<file path="src/rtl/expr_pipe_eval_if.sv">
// expr_pipe_eval_if: beat handshake plus packed per-lane operands and results.
interface expr_pipe_eval_if #(
    parameter int W = 6,
    parameter int LANES = 3
);
    logic in_valid, in_ready, sgn, acc, acc_clr, out_valid, out_ready;
    logic [2:0] op;
    logic [LANES*W-1:0] a, b, y;
    logic [LANES-1:0] dz;
    modport master (
        output in_valid, op, sgn, acc, acc_clr, a, b, out_ready,
        input in_ready, out_valid, y, dz
    );
    modport slave (
        input in_valid, op, sgn, acc, acc_clr, a, b, out_ready,
        output in_ready, out_valid, y, dz
    );
endinterface

</file>
<file path="src/rtl/expr_pipe_eval.sv">
// expr_pipe_eval: multi-lane ALU with per-lane accumulators; results formed in stage 1,
// then carried through a stall-able delay pipeline of PIPE stages.
module expr_pipe_eval #(
    parameter int W = 6,
    parameter int LANES = 3,
    parameter int PIPE = 2
) (
    input logic clk,
    input logic rst,
    expr_pipe_eval_if.slave bus
);
    localparam int LW = LANES * W;
    logic w_adv;
    logic [LW-1:0] w_y, w_acc_nxt, r_acc;
    logic [LANES-1:0] w_dz;
    logic [PIPE:1] r_v;
    logic [LW-1:0] r_y [1:PIPE];
    logic [LANES-1:0] r_dz [1:PIPE];

    assign w_adv = !r_v[PIPE] || bus.out_ready;
    assign bus.in_ready = w_adv;
    assign bus.out_valid = r_v[PIPE];
    assign bus.y = r_y[PIPE];
    assign bus.dz = r_dz[PIPE];

    for (genvar i = 0; i < LANES; i++) begin : g_lane
        logic [W-1:0] w_a, w_b, w_q, w_m, w_sr, w_op, w_base, w_res;
        logic signed [W:0] w_sa, w_sb;
        logic w_z, w_ge;
        assign w_a = bus.a[i*W +: W];
        assign w_b = bus.b[i*W +: W];
        // One extra bit keeps MIN / -1 representable; truncation wraps it back to MIN
        assign w_sa = {bus.sgn & w_a[W-1], w_a};
        assign w_sb = {bus.sgn & w_b[W-1], w_b};
        assign w_q = W'(w_sa / w_sb);
        assign w_m = W'(w_sa % w_sb);
        assign w_sr = $signed(w_a) >>> w_b;
        assign w_z = w_b == '0;
        assign w_ge = bus.sgn ? ($signed(w_a) >= $signed(w_b)) : (w_a >= w_b);
        always_comb begin
            w_op = '0;
            case (bus.op)
                3'd0: w_op = w_a + w_b;
                3'd1: w_op = w_a - w_b;
                3'd2: w_op = w_a * w_b;
                3'd3: w_op = w_z ? '1 : w_q;
                3'd4: w_op = w_z ? w_a : w_m;
                3'd5: w_op = int'(w_b) >= W ? '0 : w_a << w_b;
                3'd6: w_op = int'(w_b) >= W ? {W{bus.sgn & w_a[W-1]}} : bus.sgn ? w_sr : w_a >> w_b;
                default: w_op = {{(W-1){1'b0}}, w_ge};
            endcase
        end
        assign w_base = bus.acc_clr ? '0 : r_acc[i*W +: W];
        assign w_res = bus.acc ? w_base + w_op : w_op;
        assign w_y[i*W +: W] = w_res;
        assign w_dz[i] = w_z && (bus.op == 3'd3 || bus.op == 3'd4);
        assign w_acc_nxt[i*W +: W] = bus.acc ? w_res : w_base;
    end

    // Data registers load only behind a valid bit so bubbles never disturb y/dz
    always_ff @(posedge clk or posedge rst) begin
        if (rst) begin
            r_v <= '0;
            r_acc <= '0;
            for (int k = 1; k <= PIPE; k++) begin
                r_y[k] <= '0;
                r_dz[k] <= '0;
            end
        end else if (w_adv) begin
            r_v[1] <= bus.in_valid;
            if (bus.in_valid) begin
                r_y[1] <= w_y;
                r_dz[1] <= w_dz;
                r_acc <= w_acc_nxt;
            end
            for (int k = 2; k <= PIPE; k++) begin
                r_v[k] <= r_v[k-1];
                if (r_v[k-1]) begin
                    r_y[k] <= r_y[k-1];
                    r_dz[k] <= r_dz[k-1];
                end
            end
        end
    end
endmodule

</file>
<file path="src/flat_wrapper.sv">
// flat-port wrapper written by rule: the top's interface ports become plain ports
module expr_pipe_eval_flat 
#(
    parameter int W = 6,
    parameter int LANES = 3,
    parameter int PIPE = 2
)
  (clk, rst, bus_in_valid, bus_op, bus_sgn, bus_acc, bus_acc_clr, bus_a, bus_b, bus_out_ready, bus_in_ready, bus_out_valid, bus_y, bus_dz);
  expr_pipe_eval_if #(.W(W), .LANES(LANES)) bus_i ();
  input logic clk;
  input logic rst;
  input wire logic [$bits(bus_i.in_valid)-1:0] bus_in_valid;
  input wire logic [$bits(bus_i.op)-1:0] bus_op;
  input wire logic [$bits(bus_i.sgn)-1:0] bus_sgn;
  input wire logic [$bits(bus_i.acc)-1:0] bus_acc;
  input wire logic [$bits(bus_i.acc_clr)-1:0] bus_acc_clr;
  input wire logic [$bits(bus_i.a)-1:0] bus_a;
  input wire logic [$bits(bus_i.b)-1:0] bus_b;
  input wire logic [$bits(bus_i.out_ready)-1:0] bus_out_ready;
  output wire logic [$bits(bus_i.in_ready)-1:0] bus_in_ready;
  output wire logic [$bits(bus_i.out_valid)-1:0] bus_out_valid;
  output wire logic [$bits(bus_i.y)-1:0] bus_y;
  output wire logic [$bits(bus_i.dz)-1:0] bus_dz;
  assign bus_i.in_valid = bus_in_valid;
  assign bus_i.op = bus_op;
  assign bus_i.sgn = bus_sgn;
  assign bus_i.acc = bus_acc;
  assign bus_i.acc_clr = bus_acc_clr;
  assign bus_i.a = bus_a;
  assign bus_i.b = bus_b;
  assign bus_i.out_ready = bus_out_ready;
  assign bus_in_ready = bus_i.in_ready;
  assign bus_out_valid = bus_i.out_valid;
  assign bus_y = bus_i.y;
  assign bus_dz = bus_i.dz;
  expr_pipe_eval #(.W(W), .LANES(LANES), .PIPE(PIPE)) u_core (.clk(clk), .rst(rst), .bus(bus_i));
endmodule
</file>
<file path="config.mk">
export PLATFORM = ihp-sg13g2
export DESIGN_NAME = expr_pipe_eval_flat
export DESIGN_NICKNAME = d
export VERILOG_FILES = /design/src/rtl/expr_pipe_eval_if.sv /design/src/rtl/expr_pipe_eval.sv /design/src/flat_wrapper.sv
export SDC_FILE = /design/constraint.sdc
export NUM_CORES = 1
export LEC_CHECK = 0
export BUFFER_PORTS_ARGS = -buffer_cell sg13g2_buf_2
export CAP_MARGIN = 20
export CORE_AREA = 18 18 326 329
export CTS_BUF_LIST = sg13g2_buf_8
export CTS_CLUSTER_DIAMETER = 80
export CTS_CLUSTER_SIZE = 5
export DETAILED_ROUTE_END_ITERATION = 6
export DIE_AREA = 0 0 344 347
export PLACE_DENSITY = 0.51
export SLEW_MARGIN = 10
export SYNTH_ARGS = -nofsm -noshare
export SYNTH_HDL_FRONTEND = slang
export SYNTH_SLANG_ARGS = --single-unit
</file>
<file path="constraint.sdc">
create_clock -name clk -period 5.6 [get_ports clk]
set_clock_uncertainty 0.2 [all_clocks]
set_input_delay 1.12 -clock clk [delete_from_list [all_inputs] [get_ports clk]]
set_output_delay 1.12 -clock clk [all_outputs]
set_load 0.01 [all_outputs]
</file>
==> results of run 1 <==
-- metrics by stage --
stage               power (mW)  instance area (um^2)
finish                    3.03                 33900
global route              3.23                 33900
CTS                       2.95                 33200
detailed placement        2.52                 31300
global placement          2.49                 31300
floorplan                 2.06                 28200
-- what timing repair did --
| action | in CTS | in global routing |
|---|---|---|
| endpoints found under the setup margin | 27 | 31 |
| setup buffers | 133 | 63 |
| resized for setup | 70 | 62 |
| pin swaps | 117 | 92 |
| endpoints found under the hold margin | 0 | 0 |
-- logic make-up after synthesis --
logic type | Yosys count
AO/OA/AOI/OAI | 635
XOR/XNOR | 186
buffers and inverters | 441
flip-flops | 62
multiplexers | 73
AND/OR/NAND/NOR | 1175
-- layout by cell type, fill, tap and decap left out, types with 34 or more instances in the layout --
cell	synthesis	layout
buf_2	83	141
buf_1	235	872
nor2_1	256	246
xor2_1	48	48
nand2b_1	44	43
buf_8	22	37
a22oi_1	90	90
a21oi_1	177	151
inv_1	64	64
a21oi_2	8	34
mux2_1	66	65
nand3_1	123	123
o21ai_1	228	228
a21o_1	61	58
a221oi_1	70	70
nor3_1	75	61
dfrbpq_1	62	62
nand4_1	57	57
and2_1	56	52
xnor2_1	138	138
or2_1	40	40
nand2_1	325	320
-- critical path, delay by kind of cell --
| family | cells | cell delay [ns] |
|---|---|---|
| simple gates | 12 | 1.42 |
| xor+xnor | 2 | 0.31 |
| buf+inv | 17 | 1.50 |
| compound gates | 13 | 1.63 |
-- power by group --
group | switching, mW | total, mW | internal (mW)
Sequential | 0.0688 | 0.890 | 0.822
Clock | 0.122 | 0.347 | 0.221
Combinational | 0.968 | 1.79 | 0.820
-- per-layer routing --
metal	global-route usage, %	wire, um
Metal4	0.373	5420
Metal5	0.0517	242
Metal2	20.7	40500
Metal3	14.4	37200
-- final cells by class --
cell class / count / share of cell area [%]
Clock buffer: 17 / 1.18
Clock inverter: 2 / 0.0321
Inverter: 66 / 1.08
Multi-Input combinational cell: 2069 / 63.9
Sequential cell: 62 / 8.96
Timing Repair Buffer: 1048 / 24.8
-- cells in the mapped netlist, drive strengths merged, types with 23 or more instances --
cell type and instances:
buf 375, nand2 331, nor2 261, o21ai 228, a21oi 185, xnor2 138
nand3 123, a22oi 90, nor3 85, a221oi 70, inv 66, mux2 66
a21o 62, dfrbpq 62, nand4 57, and2 56, xor2 48, nand2b 44
nor4 44, or2 40, nor2b 27, or3 26, and3 23
-- state kept, by name (all words and copies together), names as in the netlist --
register	count
u_core.r_acc	18
u_core.r_y	18
u_core.r_v	2
u_core.r_dz	3
u_core.bus.dz	3
u_core.bus.y	18
-- path summary, 6_finish.rpt --
| path | cells after the start | slack, ns | from | to |
|---|---|---|---|---|
| max | 44 | -0.51 | bus_sgn | u_core.r_acc[4] |
| min in group asynchronous | 2 | 1.04 | rst | u_core.r_y[23] |
| max in group asynchronous | 4 | 3.60 | rst | u_core.r_acc[9] |
| max reg2reg | 15 | 3.48 | u_core.r_acc[0] | u_core.r_acc[4] |
| min reg2reg | 2 | 0.08 | u_core.r_y[18] | u_core.r_y[18] |
| min | 2 | 0.08 | u_core.r_y[18] | u_core.r_y[18] |
==> results.md, run 1 <==
* WL per Instance at 25.5 um
* Hold WC Path Type: flip-flop to flip-flop
* Vias in the first global route at 19,900
* Fin nets at 3,310
* Initial antenna violation count at 0
* Slowest CP cell: or4_1
* Most area-hungry cell type in the Yosys netlist: dfrbpq_1
* Post-synthesis sequential area ratio at a little over a tenth
* Grt ovf at 0
* Power Density at 89.2 mW/mm^2
* Crit path max fanout at 7
* Cell variety after synth at 40
* Max-fanout violation count at 1
* Compound-gate portion of the synthesized area at 23.4%
* Area of the multi-input gates at 0.0217 mm^2
* Detailed placement HPWL at 67.3 mm
* Core Util, Final at between 30% and 40%
* Final setup vio count at 23
* Placeable Area at 0.0954 mm^2
* Max IR drop VDD at 0.00900 V
* Residual DRC count at 0
* Drt total wl at 83.4 mm
* Total die area at around 0.12 mm^2
* Post-synthesis instance area at 0.0281 mm^2
* Antenna-violating nets left at 0
* Outcome: finished, violations left
* IO Pins at 69
* Yosys top cell area share at 10.8%
* Critical Path RT at roughly 5.5 ns
* Fill count at roughly 6,600
* Share of layout cells above drive strength 1 at 9.93%
* Via/cell ratio at 6.36
* Port Buf Inserts at 68
* H-tree depth at 4
* Clock root cell: buf_8
* Top cells by area, synth: dfrbpq_1 (11%), nand2_1 (8.4%), o21ai_1 (7.4%), xnor2_1 (7.1%), nor2_1 (6.6%)
* CP endpoint kind: flip-flop
* Max-slew violations at 0
* Worst hold slack at 0.0805 ns
* Sum Neg Setup Slack at -5.99 ns
* Row Count at 82
* Worst Tran Pin Value at 0.496 ns
* Area share of and/or/nand/nor cells after synthesis at between 30% and 40%
* Clk sinks at slightly above 60
* Mux cell area share after synthesis at 5.21%
* Well Taps at 0
* Fin crit period at a little over 6 ns
* Cts hold-fix bufs at 0
* Pin count of the biggest net entering global routing at 17
* Fmax at around 0.16 GHz
* Slew HR at 80.2%
* Critical Path Most Common Cell: buf_1
* RSZ-0062 raised after global routing: true
* Synth warn at 1
* Crit Path Category: input port to flip-flop
* Syn Area/Cell at 10.9 um^2
* GRT Total Usage at approximately 8.7%
* Die height at 347 um
* CP peak stage delay at 0.23 ns
* Most used DFF post-synth: dfrbpq_1
* Pre-CTS worst setup slack at -0.799 ns
* Max_cap viols at 0
* Violated checks: max-fanout violations, negative setup slack
* DP Cell Count at 3,068
* Starting Density at between 20 and 30%
* Final hold vios at 0
* Post-route insts no fill at 3,264
* Vias after detailed routing at 20,800
* Largest family of logic cells by synthesized area: simple AND/OR/NAND/NOR gates
* Arrival time worst endpoint at 5.99 ns
* Syn Inst Count at 2,572
* FF+latch count, synth at 62
* Final WS setup at -0.512 ns
* Worst-path clk slew at 0.03 ns
* ANT cells at 0
* DR iter-0 viols at 1,531
* FF/Latch Area at about 0.0030 mm^2
* Syn nets at 2,618
* Xor and xnor area share after synthesis at roughly a tenth
* Drt pass-1 iters at 5
* Skew-Pair Late Insertion Delay at 0.22 ns
* Gpl congestion at 0.527
* CTS tree: done
* First-pass GRT wire length at 129 mm
* CTS Buf Count at 17
* Crit share post-route at 109%
* Bufs on Longest Clock Path at 2
* Area grow syn2layout at 20.6%
* Chip width at 344 um
* Leakage at roughly 4000 nW
* Worst Setup Start Kind: input port
(Power assumes the default switching activity.)
==> run 2: changes to the inputs <==
--- a/config.mk
+++ b/config.mk
@@ -12,3 +12,3 @@
 export CTS_CLUSTER_DIAMETER = 80
-export CTS_CLUSTER_SIZE = 5
+export CTS_CLUSTER_SIZE = 7
 export DETAILED_ROUTE_END_ITERATION = 6
==> constraint.sdc (replaced) <==
create_clock -name clk -period 5.6 [get_ports clk]
set_clock_uncertainty 0.2 [all_clocks]
set_input_delay 0 -clock clk [delete_from_list [all_inputs] [get_ports clk]]
set_output_delay 0 -clock clk [all_outputs]
set_load 0.01 [all_outputs]
==> run 2 against run 1 <==
Compared with the run above:
- the run ends with max-fanout violations unresolved
- critical path type unchanged
- critical endpoint is now u_core.r_acc[16]
- power is 12% lower
- design area is 18% lower
- count of clock-buffer cells in the layout stayed put
- non-clock buffer count is 689 lower
- sequential power hardly changed
- clock power is 3% higher
- sequential share of layout area is 1.9 points higher
- worst setup slack better by 0.83 ns
- via count is 12% lower
- register-to-register slack worse by 0.07 ns
- worst hold slack worse by 0.0020 ns
- routed wire length is 11% lower
==> results.md, run 2 (same netlist as run 1, synthesis figures left out) <==
* CP endpoint kind: flip-flop (unchanged)
* Bufs on Longest Clock Path at 2 (unchanged)
* IO Pins at 69 (unchanged)
* Fill count at 6,764 (was 6,572)
* GRT Total Usage at 7.76% (was 8.74%)
* Hold WC Path Type: flip-flop to flip-flop (unchanged)
* Clk sinks at 62 (unchanged)
* Placeable Area at 0.0954 mm^2 (unchanged)
* Grt ovf at 0 (unchanged)
* Drt total wl at 74.4 mm (was 83.4 mm)
* Finished Cell Area at 0.0279 mm^2 (was 0.0339 mm^2)
* H-tree depth at 4 (unchanged)
* Cell Area, Placed at 0.0271 mm^2 (was 0.0313 mm^2)
* Critical Path RT at 5.50 ns (was 5.48 ns)
* First-pass GRT wire length at 115 mm (was 129 mm)
* Port Buf Inserts at 68 (unchanged)
* Commonest non-fill, non-tap cell in the layout: nand2_1 (was buf_1)
* Residual DRC count at 0 (unchanged)
* Max_cap viols at 0 (unchanged)
* Final hold vios at 0 (unchanged)
* Fmax at 0.189 GHz (was 0.164 GHz)
* Worst Setup Start Kind: input port (unchanged)
* Power Density at 95.9 mW/mm^2 (was 89.2 mW/mm^2)
* Vias in the first global route at 17,300 (was 19,900)
* Via/cell ratio at 7.07 (was 6.36)
* Area grow syn2layout at -0.903% (was 20.6%)
* Leakage at 4270 nW (was 3950 nW)
* Share of layout cells above drive strength 1 at 6.02% (was 9.93%)
* Commonest cells after routing, fill and taps aside: nand2_1 (324), buf_1 (268), nor2_1 (254) (was buf_1 (872), nand2_1 (320), nor2_1 (246))
* Critical Path Source: bus_sgn (unchanged)
* Antenna-violating nets left at 0 (unchanged)
* DR iter-0 viols at 1,255 (was 1,531)
* Crit share post-route at 94.3% (was 109%)
* Slew HR at 71.6% (was 80.2%)
* Crit path max fanout at 8 (was 7)
* Drt pass-1 iters at 5 (unchanged)
* Detailed placement HPWL at 61.2 mm (was 67.3 mm)
* Row Count at 82 (unchanged)
* Max-slew violations at 0 (unchanged)
* Pin count of the biggest net entering global routing at 17 (unchanged)
* WL per Instance at 28.9 um (was 25.5 um)
* Area of the multi-input gates at 0.0212 mm^2 (was 0.0217 mm^2)
* Post-route insts no fill at 2,575 (was 3,264)
* Critical R2R Launch: u_core.r_acc[0] (unchanged)
* CTS Buf Count at 17 (unchanged)
* Chip width at 344 um (unchanged)
* Crit Path Category: input port to flip-flop (unchanged)
* CTS tree: done (unchanged)
* Fin crit period at 5.28 ns (was 6.11 ns)
* Max IR drop VDD at 0.00157 V (was 0.00900 V)
* Total die area at 0.119 mm^2 (unchanged)
* Fin nets at 2,621 (was 3,310)
* Violated checks: max-fanout violations (was max-fanout violations, negative setup slack)
* DP Cell Count at 2,527 (was 3,068)
* Worst hold start: u_core.r_acc[2] (was u_core.r_y[18])
* Outcome: finished, violations left (unchanged)
* Initial antenna violation count at 0 (unchanged)
* Clock root cell: buf_8 (unchanged)
* Vias after detailed routing at 18,200 (was 20,800)
* Starting Density at 29.5% (unchanged)
* Arrival time worst endpoint at 5.18 ns (was 5.99 ns)
* Worst Tran Pin Value at 0.711 ns (was 0.496 ns)
* Gpl congestion at 0.506 (was 0.527)
* Final setup vio count at 0 (was 23)
* Slowest CP cell: a221oi_1 (was or4_1)
* FF/Latch Area at 0.00304 mm^2 (unchanged)
* CP peak stage delay at 0.39 ns (was 0.23 ns)
* ANT cells at 0 (unchanged)
* Skew-Pair Late Insertion Delay at 0.22 ns (about the same)
* Max-fanout violation count at 1 (unchanged)
* Well Taps at 0 (unchanged)
* Die height at 347 um (unchanged)
* Worst-path clk slew at 0.03 ns (about the same)
-- run 2: final timing paths --
check	slack, ns	to	cells past startpoint
max	0.32	u_core.r_acc[16]	33
min in group asynchronous	0.28	u_core.bus.dz[0]	3
max reg2reg	3.41	u_core.r_acc[5]	11
max in group asynchronous	4.20	u_core.r_acc[5]	6
min	0.08	u_core.r_acc[2]	2
min reg2reg	0.08	u_core.r_acc[2]	2
-- run 2: metrics by stage --
stage / hold slack [ns] / setup slack [ns] / setup TNS, ns / util (%) / total power [mW]
global placement: 0.0434 / 0.116 / 0 / 28.4 / 2.26
global route: 0.0995 / -0.0354 / -0.0671 / 29.2 / 2.86
detailed placement: 0.0421 / -0.0304 / -0.0304 / 28.4 / 2.28
CTS: 0.0807 / 0.195 / 0 / 28.9 / 2.64
finish: 0.0785 / 0.317 / 0 / 29.2 / 2.67
floorplan: -0.0300 / 0.844 / 0 / - / 2.05
-- run 2: final cells by class --
| cell class | count | area share [%] |
|---|---|---|
| clock inverter | 2 | 0.0391 |
| inverter | 66 | 1.30 |
| sequential | 62 | 10.9 |
| clock buffer | 17 | 1.44 |
| timing repair buffer | 359 | 10.2 |
| multi-input combinational | 2069 | 76.1 |
-- run 2: critical path, delay by kind of cell --
| family | cells | cell delay [ns] |
|---|---|---|
| and+or+nand+nor | 10 | 1.38 |
| AOI/OAI and AO/OA | 10 | 1.76 |
| muxes | 2 | 0.39 |
| buffers and inverters | 6 | 0.88 |
| xor gates and xnor gates | 5 | 0.76 |
-- run 2: power breakdown --
| part | internal [mW] | switching, mW |
|---|---|---|
| clock | 0.221 | 0.131 |
| combinational | 0.584 | 0.844 |
| sequential | 0.821 | 0.0659 |
-- run 2: metal layers --
layer	track usage, %	vias to the layer above	share of wire [%]	routed length (um)
Metal5	0	-	0.040	30
Metal4	0.272	6	5.9	4350
Metal3	12.7	746	45	33700
Metal2	18.6	8554	49	36300
Metal1	-	8912	-	-
-- run 2: what timing repair did --
| action | in CTS | in global routing |
|---|---|---|
| setup buffers | 0 | 24 |
| hold endpoints to repair | 14 | 0 |
| endpoints found under the setup margin | 0 | 18 |
| gates resized for setup | 0 | 11 |
| hold buffers | 5 | 0 |
==> run 3: changes to the inputs <==
ABC_AREA = 1   (was default)
CORE_AREA = 18 18 276 279   (was 18 18 326 329)
DIE_AREA = 0 0 294 297   (was 0 0 344 347)
==> run 3 against run 2 <==
Compared with the run above:
- worst hold slack got worse by 0.018 ns
- design area fell by 28%
- clock power fell by 1%
- largest cell class unchanged
- the flow still finishes with violations (max-fanout violations)
==> results.md, run 3 <==
* Clk sinks at 62 (unchanged)
* Critical Path RT at 5.50 ns (about the same)
* Cells on worst reg2reg path at 7 (was 11)
* Via/cell ratio at 6.10 (was 7.07)
* Arrival time worst endpoint at 4.90 ns (was 5.18 ns)
* Fin nets at 2,020 (was 2,621)
* Crit share post-route at 89.4% (was 94.3%)
* Total die area at 0.0873 mm^2 (was 0.119 mm^2)
* ANT cells at 0 (unchanged)
* IO Pins at 69 (unchanged)
* Metal2 WL at 24.7 mm (was 36.3 mm)
* WL per Instance at 24.9 um (was 28.9 um)
* RSZ-0062 raised after global routing: false
* CTS tree: done (unchanged)
* Total power at 2.21 mW (was 2.67 mW)
* Most area-hungry cell type in the Yosys netlist: dfrbpq_1 (unchanged)
* Final setup vio count at 0 (unchanged)
* Antenna-violating nets left at 0 (unchanged)
* CP peak stage delay at 0.32 ns (was 0.39 ns)
* Worst-path clk slew at 0.03 ns (about the same)
* Area of the multi-input gates at 0.0138 mm^2 (was 0.0212 mm^2)
* Final hold vios at 0 (unchanged)
* Top cells by area, synth: dfrbpq_1 (15%), nand2_1 (12%), a21oi_1 (7.8%), xnor2_1 (7.4%), o21ai_1 (6.8%) (was dfrbpq_1 (11%), nand2_1 (8.4%), o21ai_1 (7.4%), xnor2_1 (7.1%), nor2_1 (6.6%))
* Well Taps at 0 (unchanged)
* CTS Buf Count at 17 (unchanged)
* Placeable Area at 0.0663 mm^2 (was 0.0954 mm^2)
* First-pass GRT wire length at 77.3 mm (was 115 mm)
* Die height at 297 um (was 347 um)
* Most numerous cell in the Yosys netlist: nand2_1 (unchanged)
* Slowest CP cell: xnor2_1 (was a221oi_1)
* Starting Density at 29.8% (was 29.5%)
* Sw Share at 37.6% (was 39.0%)
* Comb pwr share at 48.6% (was 53.5%)
* Post-synth top cells: nand2_1 (322), inv_1 (240), nor2_1 (177) (was nand2_1 (325), nor2_1 (256), buf_1 (235))
* Post-synthesis sequential area ratio at 15.4% (was 10.8%)
* R2R Path End: u_core.r_dz[5] (was u_core.r_acc[5])
* Outcome: finished, violations left (unchanged)
* Initial antenna violation count at 0 (unchanged)
* Crit-path leading delay family: simple AND/OR/NAND/NOR gates (was compound AO/OA/AOI/OAI gates)
* Drt pass-1 iters at 4 (was 5)
* CP endpoint kind: flip-flop (unchanged)
* FF+latch count, synth at 62 (unchanged)
* Worst path buffer plus inverter count at 3 (was 6)
* Max_cap viols at 0 (unchanged)
* Worst Tran Pin Value at 0.624 ns (was 0.711 ns)
* Drt total wl at 49.2 mm (was 74.4 mm)
* Metal4 wire len at 1.74 mm (was 4.35 mm)
* Hold WC Path Type: input port to asynchronous set/reset pin (was flip-flop to flip-flop)
* Sw power at 831 uW (was 1.04 mW)
* Area grow syn2layout at 1.93% (was -0.903%)
* Detailed placement HPWL at 41.5 mm (was 61.2 mm)
* Crit Path Category: input port to flip-flop (unchanged)
* Share of layout cells above drive strength 1 at 11.8% (was 6.02%)
* Gpl congestion at 0.499 (was 0.506)
* Worst Setup Start Kind: input port (unchanged)
* DR iter-0 viols at 700 (was 1,255)
* Synth warn at 1 (unchanged)
* FF/Latch Area at 0.00304 mm^2 (unchanged)
* Bufs on Longest Clock Path at 2 (unchanged)
* R2r setup slk at 4.01 ns (was 3.41 ns)
* Cell variety after synth at 32 (was 40)
* Grt ovf at 0 (unchanged)
* Max IR drop VDD at 0.00223 V (was 0.00157 V)
* Critical Path Source: bus_b[5] (was bus_sgn)
* Max-fanout violation count at 1 (unchanged)
* Skew-Pair Late Insertion Delay at 0.22 ns (about the same)
* Commonest non-fill, non-tap cell in the layout: nand2_1 (unchanged)
* Fin crit period at 5.01 ns (was 5.28 ns)
* Chip width at 294 um (was 344 um)
* Metal3 WL at 22.8 mm (was 33.7 mm)
* Leakage at 2910 nW (was 4270 nW)
* Most used DFF post-synth: dfrbpq_1 (unchanged)
* Clk pwr share at 15.9% (was 13.3%)
* Critical R2R Launch: u_core.r_v[2] (was u_core.r_acc[0])
* Vias after detailed routing at 12,100 (was 18,200)
* Syn Area/Cell at 10.3 um^2 (was 10.9 um^2)
* Fill count at 4,770 (was 6,764)
* Slew HR at 75.1% (was 71.6%)
* Syn Inst Count at 1,912 (was 2,572)
* Syn nets at 1,958 (was 2,618)
* H-tree depth at 4 (unchanged)
* GRT Total Usage at 7.29% (was 7.76%)
* Critical Path Most Common Cell: nand2_2
* Crit path max fanout at 8 (unchanged)
* Violated checks: max-fanout violations (unchanged)
* Power Density at 110 mW/mm^2 (was 95.9 mW/mm^2)
* Vias in the first global route at 12,000 (was 17,300)
* Post-synthesis instance area at 0.0197 mm^2 (was 0.0281 mm^2)
* Commonest cells after routing, fill and taps aside: nand2_1 (322), inv_1 (241), nor2_1 (177) (was nand2_1 (324), buf_1 (268), nor2_1 (254))
* Pin count of the biggest net entering global routing at 17 (unchanged)
* Yosys top cell area share at 15.4% (was 10.8%)
* Max-slew violations at 0 (unchanged)
* Row Count at 68 (was 82)
* Port Buf Inserts at 68 (unchanged)
* Clock root cell: buf_8 (unchanged)
* Residual DRC count at 0 (unchanged)
* Fmax at 0.200 GHz (was 0.189 GHz)
* P_int at 1.38 mW (was 1.63 mW)
* Reg power frac at 35.5% (was 33.2%)
* Sum Neg Setup Slack at 0 ns (unchanged)
==> run 3: metal layers <==
layer	vias up	GRT usage, %	part of all wire (%)
Metal3	300	12.5	46
Metal2	5405	16.8	50
Metal1	6338	-	-
Metal4	8	0.256	3.5
Metal5	-	0	0.032
==> run 3: layout make-up <==
class                      instances  share of cell area [%]
clock inverter                     2                  0.0541
sequential                        62                    15.1
multi-input combinational       1461                    68.5
timing repair buffer             173                    7.05
inverter                         259                    7.30
clock buffer                      17                    1.99
==> run 3: repair_timing <==
item                       in CTS  in global routing
hold buffers                    4                  0
gates resized for setup         0                  2
hold endpoints to repair       15                  0
setup endpoints to repair       0                 15
setup buffers                   0                  9
==> run 3: cells by family after synthesis <==
family / synth area share [%]
AND/OR/NAND/NOR: 38.4
AO/OA/AOI/OAI: 20.7
buffers and inverters: 14.8
XOR/XNOR: 10.0
flip-flops: 15.4
multiplexers: 0.735
==> run 3: tightest hold or removal path: cells and delay by family <==
kind / cells / cell delay, ns
buf+inv: 3 / 0.32
==> run 3: metrics by stage <==
stage                     hold WS, ns  cells  utilization, %  instance area [um^2]  setup WS [ns]
after floorplan               -0.0388   1912               -                 19700           1.22
after global placement         0.0454   1942            29.5                 19600          0.184
after detailed placement       0.0468   1942            29.5                 19600         0.0920
after CTS                      0.0709   1965            30.3                 20000          0.313
after global routing           0.0961   1974            30.4                 20100         0.0137
final                          0.0604   1974            30.4                 20100          0.595
==> run 3: power by group through the flow <==
stage / sequential (mW) / combinational, mW / clock, mW
2_1_floorplan: 0.781 / 0.882 / 0
3_3_place_gp: 0.792 / 1.05 / 0
3_5_place_dp: 0.792 / 1.07 / 0
4_1_cts: 0.788 / 1.07 / 0.359
5_1_grt: 0.795 / 1.21 / 0.375
6_report: 0.785 / 1.07 / 0.352
==> run 3: worst max path at each step <==
stage,to,cells past startpoint
after detailed placement,u_core.r_y[29],49
after global placement,u_core.r_acc[11],51
after CTS,u_core.r_acc[11],51
after floorplan,u_core.r_acc[5],56
after global routing,u_core.r_acc[5],49
final,u_core.r_acc[5],48
